<file path="config.mk">
export PLATFORM = asap7
export DESIGN_NAME = systolic_array_ctrl_flat
export DESIGN_NICKNAME = d
export VERILOG_FILES = /design/src/rtl/systolic_array_ctrl_if.sv /design/src/rtl/systolic_array_ctrl.sv /design/src/flat_wrapper.sv
export SDC_FILE = /design/constraint.sdc
export NUM_CORES = 1
export LEC_CHECK = 0
export BUFFER_PORTS_ARGS = -buffer_cell BUFx3_ASAP7_75t_R
export CORE_ASPECT_RATIO = 1.4
export CORE_UTILIZATION = 25
export CORNER = BC
export CTS_CLUSTER_SIZE = 28
export DETAILED_ROUTE_END_ITERATION = 16
export GPL_TIMING_DRIVEN = 0
export PLACE_DENSITY_LB_ADDON = 0.3
export SLEW_MARGIN = 20
export SYNTH_ARGS = -nofsm -noshare
export SYNTH_HDL_FRONTEND = slang
export SYNTH_SLANG_ARGS = --single-unit
</file>
<file path="constraint.sdc">
# times in ps, capacitances in fF
create_clock -name clk -period 270 [get_ports clk]
set_input_delay 13.5 -clock clk [delete_from_list [all_inputs] [get_ports clk]]
set_output_delay 13.5 -clock clk [all_outputs]
set_load 0.5 [all_outputs]
</file>
<file path="src/rtl/systolic_array_ctrl_if.sv">
`default_nettype none
// ============================================================================
// Module      : systolic_array_ctrl_if
// Description : Handshake and array-control bundle between a job host and the
//               systolic array controller.
//               master : host side (drives start/num_vec/abort and the
//                        weight/activation valids).
//               slave  : controller side (drives readies, array strobes and
//                        job status).
//               Signals: start, num_vec[CntW], abort, w_valid/w_ready,
//                        a_valid/a_ready, arr_w_en, arr_l_b,
//                        arr_in_valid[N], out_valid, busy, done.
// Revision    : 1.0 - initial release
// ============================================================================
interface systolic_array_ctrl_if #(
  parameter int N      = 4,
  parameter int MaxVec = 256,
  parameter int CntW   = $clog2(MaxVec + 1)
);
  logic            start;
  logic [CntW-1:0] num_vec;
  logic            abort;
  logic            w_valid;
  logic            w_ready;
  logic            a_valid;
  logic            a_ready;
  logic            arr_w_en;
  logic            arr_l_b;
  logic [N-1:0]    arr_in_valid;
  logic            out_valid;
  logic            busy;
  logic            done;

  modport master (
    output start, num_vec, abort, w_valid, a_valid,
    input  w_ready, a_ready, arr_w_en, arr_l_b, arr_in_valid, out_valid,
           busy, done
  );

  modport slave (
    input  start, num_vec, abort, w_valid, a_valid,
    output w_ready, a_ready, arr_w_en, arr_l_b, arr_in_valid, out_valid,
           busy, done
  );
endinterface
`default_nettype wire

</file>
<file path="src/rtl/systolic_array_ctrl.sv">
`default_nettype none
// ============================================================================
// Module      : systolic_array_ctrl
// Description : Job sequencer for an N x N weight-stationary systolic array.
//               A job loads N weight rows, latches them into every PE, then
//               streams num_vec activation vectors with per-row skewed valid
//               strobes, and finally drains the array for 2N-1 cycles.
// Ports       : clk    - sole clock, rising edge
//               res_n  - asynchronous active-low reset
//               bus    - systolic_array_ctrl_if.slave (job control, weight and
//                        activation handshakes, array strobes, busy/done)
// Revision    : 1.0 - initial release
// ============================================================================
module systolic_array_ctrl #(
  parameter int N      = 4,                   // array dimension, N >= 2
  parameter int MaxVec = 256,                 // max activation vectors per job
  parameter int CntW   = $clog2(MaxVec + 1)   // vector counter width
) (
  input  wire                  clk,
  input  wire                  res_n,
  systolic_array_ctrl_if.slave bus
);

  // The skew line covers both the row skew (N-1 taps) and the full
  // propagation to the array bottom (2N-1 cycles), so one shift register
  // serves arr_in_valid and out_valid.
  localparam int SkewLen = 2 * N - 1;
  localparam int WCntW   = $clog2(N + 1);
  localparam int DCntW   = $clog2(SkewLen + 1);

  localparam logic [WCntW-1:0] WLast = WCntW'(N - 1);
  localparam logic [DCntW-1:0] DLast = DCntW'(SkewLen - 1);
  localparam logic [CntW-1:0]  VMax  = CntW'(MaxVec);

  typedef enum logic [2:0] {
    S_IDLE   = 3'd0,
    S_LOAD_W = 3'd1,
    S_LATCH  = 3'd2,
    S_STREAM = 3'd3,
    S_DRAIN  = 3'd4
  } state_t;

  state_t             r_state;
  logic [WCntW-1:0]   r_wcnt;
  logic [CntW-1:0]    r_vcnt;
  logic [CntW-1:0]    r_job;
  logic [DCntW-1:0]   r_dcnt;
  logic [SkewLen-1:0] r_skew;   // r_skew[k] = activation beat delayed k+1
  logic               r_done;

  logic               w_w_beat;
  logic               w_a_beat;
  logic [CntW-1:0]    w_vcnt_inc;

  // Readies and status are pure decodes of the state register.
  assign bus.w_ready      = (r_state == S_LOAD_W);
  assign bus.a_ready      = (r_state == S_STREAM);
  assign w_w_beat         = bus.w_valid & bus.w_ready;
  assign w_a_beat         = bus.a_valid & bus.a_ready;
  assign bus.arr_w_en     = w_w_beat;
  assign bus.arr_l_b      = (r_state == S_LATCH);
  assign bus.arr_in_valid = {r_skew[N-2:0], w_a_beat};
  assign bus.out_valid    = r_skew[SkewLen-1];
  assign bus.busy         = (r_state != S_IDLE);
  assign bus.done         = r_done;

  assign w_vcnt_inc = r_vcnt + CntW'(1);

  always_ff @(posedge clk or negedge res_n) begin
    if (!res_n) begin
      r_state <= S_IDLE;
      r_wcnt  <= '0;
      r_vcnt  <= '0;
      r_job   <= '0;
      r_dcnt  <= '0;
      r_skew  <= '0;
      r_done  <= 1'b0;
    end else if (bus.abort) begin
      // Cancel wins over everything, including a start in the same cycle.
      r_state <= S_IDLE;
      r_wcnt  <= '0;
      r_vcnt  <= '0;
      r_job   <= '0;
      r_dcnt  <= '0;
      r_skew  <= '0;
      r_done  <= 1'b0;
    end else begin
      // Skew line shifts in every state so trailing strobes finish in DRAIN.
      r_skew <= {r_skew[SkewLen-2:0], w_a_beat};
      r_done <= 1'b0;

      case (r_state)
        S_IDLE: begin
          if (bus.start) begin
            if (bus.num_vec == '0) begin
              r_done <= 1'b1;            // empty job completes immediately
            end else begin
              // Oversized requests are clamped so the counter cannot wrap.
              r_job   <= (bus.num_vec > VMax) ? VMax : bus.num_vec;
              r_wcnt  <= '0;
              r_vcnt  <= '0;
              r_dcnt  <= '0;
              r_state <= S_LOAD_W;
            end
          end
        end

        S_LOAD_W: begin
          if (w_w_beat) begin
            if (r_wcnt == WLast) begin
              r_wcnt  <= '0;
              r_state <= S_LATCH;
            end else begin
              r_wcnt <= r_wcnt + WCntW'(1);
            end
          end
        end

        S_LATCH: begin
          r_state <= S_STREAM;
        end

        S_STREAM: begin
          if (w_a_beat) begin
            if (w_vcnt_inc == r_job) begin
              r_vcnt  <= '0;
              r_dcnt  <= '0;
              r_state <= S_DRAIN;
            end else if (r_vcnt != VMax) begin
              r_vcnt <= w_vcnt_inc;
            end
          end
        end

        S_DRAIN: begin
          if (r_dcnt == DLast) begin
            r_dcnt  <= '0;
            r_done  <= 1'b1;
            r_state <= S_IDLE;
          end else begin
            r_dcnt <= r_dcnt + DCntW'(1);
          end
        end

        default: begin
          r_state <= S_IDLE;
        end
      endcase
    end
  end

endmodule
`default_nettype wire

</file>
<file path="src/flat_wrapper.sv">
// flat-port wrapper written by rule: the top's interface ports become plain ports
module systolic_array_ctrl_flat 
#(
  parameter int N      = 4,                                             
  parameter int MaxVec = 256,                                                  
  parameter int CntW   = $clog2(MaxVec + 1)                          
)
  (clk, res_n, bus_start, bus_num_vec, bus_abort, bus_w_valid, bus_a_valid, bus_w_ready, bus_a_ready, bus_arr_w_en, bus_arr_l_b, bus_arr_in_valid, bus_out_valid, bus_busy, bus_done);
  systolic_array_ctrl_if #(.N(N), .MaxVec(MaxVec), .CntW(CntW)) bus_i ();
  input  wire clk;
  input  wire res_n;
  input wire logic [$bits(bus_i.start)-1:0] bus_start;
  input wire logic [$bits(bus_i.num_vec)-1:0] bus_num_vec;
  input wire logic [$bits(bus_i.abort)-1:0] bus_abort;
  input wire logic [$bits(bus_i.w_valid)-1:0] bus_w_valid;
  input wire logic [$bits(bus_i.a_valid)-1:0] bus_a_valid;
  output wire logic [$bits(bus_i.w_ready)-1:0] bus_w_ready;
  output wire logic [$bits(bus_i.a_ready)-1:0] bus_a_ready;
  output wire logic [$bits(bus_i.arr_w_en)-1:0] bus_arr_w_en;
  output wire logic [$bits(bus_i.arr_l_b)-1:0] bus_arr_l_b;
  output wire logic [$bits(bus_i.arr_in_valid)-1:0] bus_arr_in_valid;
  output wire logic [$bits(bus_i.out_valid)-1:0] bus_out_valid;
  output wire logic [$bits(bus_i.busy)-1:0] bus_busy;
  output wire logic [$bits(bus_i.done)-1:0] bus_done;
  assign bus_i.start = bus_start;
  assign bus_i.num_vec = bus_num_vec;
  assign bus_i.abort = bus_abort;
  assign bus_i.w_valid = bus_w_valid;
  assign bus_i.a_valid = bus_a_valid;
  assign bus_w_ready = bus_i.w_ready;
  assign bus_a_ready = bus_i.a_ready;
  assign bus_arr_w_en = bus_i.arr_w_en;
  assign bus_arr_l_b = bus_i.arr_l_b;
  assign bus_arr_in_valid = bus_i.arr_in_valid;
  assign bus_out_valid = bus_i.out_valid;
  assign bus_busy = bus_i.busy;
  assign bus_done = bus_i.done;
  systolic_array_ctrl #(.N(N), .MaxVec(MaxVec), .CntW(CntW)) u_core (.clk(clk), .res_n(res_n), .bus(bus_i));
endmodule
</file>
# Word-level counts from Yosys, hierarchy flattened
# Cells that the tools add are included.
dict set report word_totals {
  ff_bits 35
  wordCells 81
  in_bits 15
  output_inout_bits 11
}
dict set report op_classes {
  n_reduce_logical 13
  n_lt_le_gt_ge 1
  n_addsub 3
  bitwise_logic 2
  eq_ne 17
  mux 38
}
# op n
set op_table {}
lappend op_table {{$mux W9} 11}
lappend op_table {{$mux W3} 17}
lappend op_table {{$ne A3 B3 Y1 const B} 6}
lappend op_table {{$pmux W9 S2} 1}
lappend op_table {{$pmux W3 S5} 1}
lappend op_table {{$reduce_and A5 Y1} 2}
lappend op_table {{$add A9 B1 Y9 const B} 1}
lappend op_table {{$eq A3 B2 Y1 const B} 3}
lappend op_table {{$eq A9 B9 Y1} 1}
lappend op_table {{$gt A9 B9 Y1 const B} 1}
lappend op_table {{$logic_not A9 Y1} 1}
lappend op_table {{$ne A9 B9 Y1 const B} 1}
lappend op_table {{$pmux W3 S3} 1}
lappend op_table {{$reduce_bool A3 Y1} 3}
lappend op_table {{$mux W7} 1}
lappend op_table {{$reduce_and A7 Y1} 1}
lappend op_table {{$add A3 B1 Y3 const B} 2}
lappend op_table {{$eq A3 B3 Y1 const B} 2}
lappend op_table {{$pmux W3 S2} 1}
lappend op_table {{$mux W1} 4}
lappend op_table {{$ne A4 B4 Y1 const B} 1}
lappend op_table {{$reduce_and A4 Y1} 1}
lappend op_table {{$reduce_bool A2 Y1} 2}
lappend op_table {{$reduce_bool A4 Y1} 1}
lappend op_table {{7 further kinds} 8}

# Depth between registers and ports, before layout
dict set report logic_depth {
  depth_word 6
  mapped_depth 10
  ltp_nobuf 7
}

# Worst setup path after synthesis
# No wires, ideal clock.
dict set report synth_path {
  kind {flip-flop to flip-flop}
  from {register u_core.r_vcnt[0]}
  to {register u_core.r_state[0]}
  slack_ps 8.0
  required_time_ps 255.3
  stages_incl_launch_ff 11
  setup_ps 14.7
  synth_period_minus_slack_ps 262.0
  n_path_buf 3
  arrival_ps 247.4
  path_cell_list {DFFASRHQNx1 > BUFx6f > OR4x1 > BUFx6f > OR3x1 > XNOR2x1 > AND5x2 > AO21x1 > BUFx6f > AND5x1 > AO21x2}
}
dict set report synth_between {
  elab_chain_len 4
}
# element line_no
set synth_rtl {}
lappend synth_rtl {{start: declaration} systolic_array_ctrl.sv:45} ;# logic [CntW-1:0] r_vcnt;
lappend synth_rtl {{start signal: assignment} systolic_array_ctrl.sv:130} ;# r_vcnt <= w_vcnt_inc;
lappend synth_rtl {{$add A9 B1 Y9} systolic_array_ctrl.sv:67} ;# assign w_vcnt_inc = r_vcnt + CntW'(1);
lappend synth_rtl {{$eq A9 B9 Y1} systolic_array_ctrl.sv:125} ;# if (w_vcnt_inc == r_job) begin
lappend synth_rtl {{$ne A3 B3 Y1 (no line)} n/a}
lappend synth_rtl {{$reduce_and A7 Y1 (no line)} n/a}
lappend synth_rtl {{end signal: assignment} systolic_array_ctrl.sv:71} ;# r_state <= S_IDLE;
lappend synth_rtl {{end signal: assignment} systolic_array_ctrl.sv:80} ;# r_state <= S_IDLE;
lappend synth_rtl {{end signal: assignment} systolic_array_ctrl.sv:128} ;# r_state <= S_DRAIN;
lappend synth_rtl {{end: declaration} systolic_array_ctrl.sv:43} ;# state_t r_state;
# Every way passes these cells.
# A chain may end at the register's enable or synchronous reset.

# Worst setup path after layout
# Ends and elaborated chain as after synthesis.

==> metrics.md <==
| Metric | Value |
|---|---|
| Overflow after GRT | 0 |
| Worst setup EP type | flop |
| Primary FF master, synth | DFFASRHQNx1 |
| Nets | 341 |
| Post-Place Cells | 391 |
| Detailed placer's ending HPWL | 483 um |
| P_leak | 22.4 nW |
| Synth warnings | 1 |
| Power per cell area | 14300 nW/um^2 |
| Most used cell, CP | BUFx6f |
| DRT antenna net count | 0 |
| Die width | 11.6 um |
| CTS tree | done |
| # rows | 49 |
| Hold Crit Class | in2reg |
| Post-DP Area | 38.7 um^2 |
| FF-to-FF Start | u_core.r_vcnt[0]$_DFFE_PN0P_ |
| Peak VDD IR | 3.42 mV |
| Initial Utilization | 0.254 |
| Synth Cell Area | 32.2 um^2 |
| Fin crit share | 0.980 |
| Clock Root Buffer | BUFx4 |
| Number of global-route vias before repair | 2233 |
| DRT iter0 DRCs | 36 |
| Worst-path cell chain | BUFx6f -> OR4x1 -> BUFx6f -> OR3x2 -> XNOR2x1 -> AND5x2 -> AO21x1 -> BUFx6f -> AND5x1 -> AO21x2 |
| Die area | 179 um^2 |
| Slowest cell on crit path | DFFASRHQNx1 |
| Outcome | finished clean |
| Tightest Pin Transition | 119 ps |
| Largest net degree at the start of global routing | 36 |
| Reg2reg setup slack | 5 ps |
| CP required | 299 ps |
| Wire per inst | 1.56 um |
| I/O pin count | 26 |
| CP bufs+invs | 3 |
| IO buf count | 25 |
| Placer Congestion | 0.521 |
| Area grow syn2layout | 29.2% |
| Setup TNS | 0 ps |
| Final total power | 0.593 mW |
| Post-route insts no fill | 425 |
| Seq cells post-synth | 35 |
| Clk sinks | 35 |
| Core area | 126 um^2 |
| Fmax | 3780 MHz |
| Hold depth | 3 |
| WP data arrival | 294 ps |
| Total iterations of the first detailed-routing run | 3 |
| Post-synthesis cell count | 234 |
| Fin util | 0.329 |
| Slowest stage delay, CP | 44 ps |
| Share of layout cells above drive strength 1 | 0.373 |
| R2R Path End | u_core.r_state[0]$_DFFE_PN0P_ |
| Depth of the most critical reg-to-reg path | 10 |
| Sequential area share after synthesis | 0.412 |
| Worst-skew pair later-pin latency | 42 ps |
| Total number of vias | 2287 |
| Design area | 41.6 um^2 |
| Worst Skew | 2.40 ps |
| # H-tree levels | 2 |
| Ys async rst share | 1.00 |
| Number of clock buffers inserted by TritonCTS | 5 |
| Worst-path clk slew | 19 ps |
| Fin. max-slew vios | 0 |
| Final Hold Viols | 0 |
| Synth cell types | 37 |
| Via/cell ratio | 5.38 |
| Slew HR | 0.627 |
| Worst hold path startpoint | bus_abort |
| Final setup fails | 0 |
| # DRC | 0 |
| Chip height | 15.4 um |
| Worst Hold End | u_core.r_job[8]$_DFFE_PN0P_ |
| Worst-path fanout max | 9 |
| Setup CP Type | reg2reg |
| # diodes | 0 |
| Overall global routing resource usage | 0.0462 |
| Total Routed Length | 661 um |
| Crit-path leading delay family | simple AND/OR/NAND/NOR gates |
| CP Launch Type | flop |
| Clock buffer depth | 2 |
| First-pass GRT wire length | 1.05 mm |
| Max-cap violation count | 0 |
| Tmin final | 265 ps |
| Syn avg cell area | 0.138 um^2 |
==> worst min-delay path, delay by kind of cell <==
kind,cells,cell delay (ps)
simple gates,1,19
buf+inv,2,26
==> state kept, by name (all words and copies together), names as in the netlist <==
register	flops
u_core.r_job	9
u_core.r_dcnt	3
u_core.r_vcnt	9
u_core.r_skew	7
u_core.r_state	3
u_core.bus.done	1
u_core.r_wcnt	3
==> logic make-up (layout without fill, tap and decap cells) <==
group,Yosys count,after routing,synth area share
and+or+nand+nor,85,85,0.251
buffers and inverters,45,104,0.0847
xor gates and xnor gates,14,14,0.0711
AOI/OAI and AO/OA,54,54,0.179
DFF,35,35,0.412
other,1,35,0.00136
==> stage by stage <==
step / worst slack [ps] / hold WS, ps
6_report: 5.48 / 1.95
3_5_place_dp: -3.18 / 27.5
5_1_grt: -0.410 / 0.517
2_1_floorplan: 7.97 / -3.40
4_1_cts: 1.85 / 1.02
3_3_place_gp: -2.89 / 27.5
==> power breakdown <==
group	switching, mW	internal [mW]	leakage, nW	total [mW]
combinational	0.153	0.143	18.3	0.296
sequential	0.0166	0.150	3.57	0.166
clock	0.0780	0.0525	0.593	0.130
==> final cells by class <==
class,count,area [um^2]
Buffer,16,1.49
Clock buffer,5,0.510
Clock inverter,3,0.277
Fill cell,639,84.9
Inverter,29,1.27
Multi-Input combinational cell,153,16.1
Sequential cell,35,13.3
Tap cell,98,2.86
Tie cell,35,1.53
Timing Repair Buffer,51,4.23
==> placed cells by master (no fill, tap or decap), types with 3 or more instances in the layout <==
master       count
OR4x1            4
XNOR2x2          8
OAI22x1          5
NOR2x1          18
OR2x2            3
BUFx4            5
AO21x1          21
OR3x1            4
OA211x2          3
OAI21x1          3
XNOR2x1          3
BUFx6f           4
NAND2x1         14
BUFx3           37
DFFASRHQNx1     35
AND3x1          18
TIEHIx1         35
OA21x2           9
INVx1           29
AND2x2          11
BUFx2           26
XOR2x2           3
AOI21x1          7
==> layer usage <==
layer	wire, um	vias up	track usage
M1	-	925	-
M2	240	1265	0.0886
M3	367	73	0.103
M4	26	24	0.0109
M5	27	0	0.0205
M6	0	0	0
M7	0	-	0
==> worst max-delay path by stage <==
stage	from	to	slack, ps	cells after the start
after global routing	u_core.r_vcnt[0]$_DFFE_PN0P_	u_core.r_state[0]$_DFFE_PN0P_	-0.4	10
after detailed placement	u_core.r_vcnt[2]$_DFFE_PN0P_	u_core.r_state[0]$_DFFE_PN0P_	-3	9
after CTS	u_core.r_vcnt[0]$_DFFE_PN0P_	u_core.r_state[0]$_DFFE_PN0P_	2	10
after floorplan	u_core.r_vcnt[0]$_DFFE_PN0P_	u_core.r_state[0]$_DFFE_PN0P_	8	10
final	u_core.r_vcnt[0]$_DFFE_PN0P_	u_core.r_state[0]$_DFFE_PN0P_	5	10
after global placement	u_core.r_vcnt[2]$_DFFE_PN0P_	u_core.r_state[0]$_DFFE_PN0P_	-3	9
==> synthesized netlist by cell type (all sizes together), types with 4 or more instances <==
library cell | count | area (um^2)
INV | 29 | 1.27
AOI21 | 7 | 0.816
OR4 | 4 | 0.408
AND3 | 18 | 1.57
OA21 | 9 | 0.919
DFFASRHQN | 35 | 13.3
AO21 | 22 | 1.94
XNOR2 | 11 | 1.81
AND2 | 11 | 0.962
OAI22 | 5 | 0.729
NOR2 | 19 | 1.72
BUF | 16 | 1.46
AND4 | 4 | 0.437
OR3 | 6 | 0.583
NAND2 | 15 | 1.37
==> repair_timing <==
action | CTS | global route
pin swaps | 1 | 6
hold buffers | 16 | 0
endpoints found under the setup margin | 1 | 1
hold endpoints to repair | 46 | 0
setup buffers | 4 | 6
gates resized for setup | 1 | 0
Note: power is estimated with default switching activity, not from simulation.
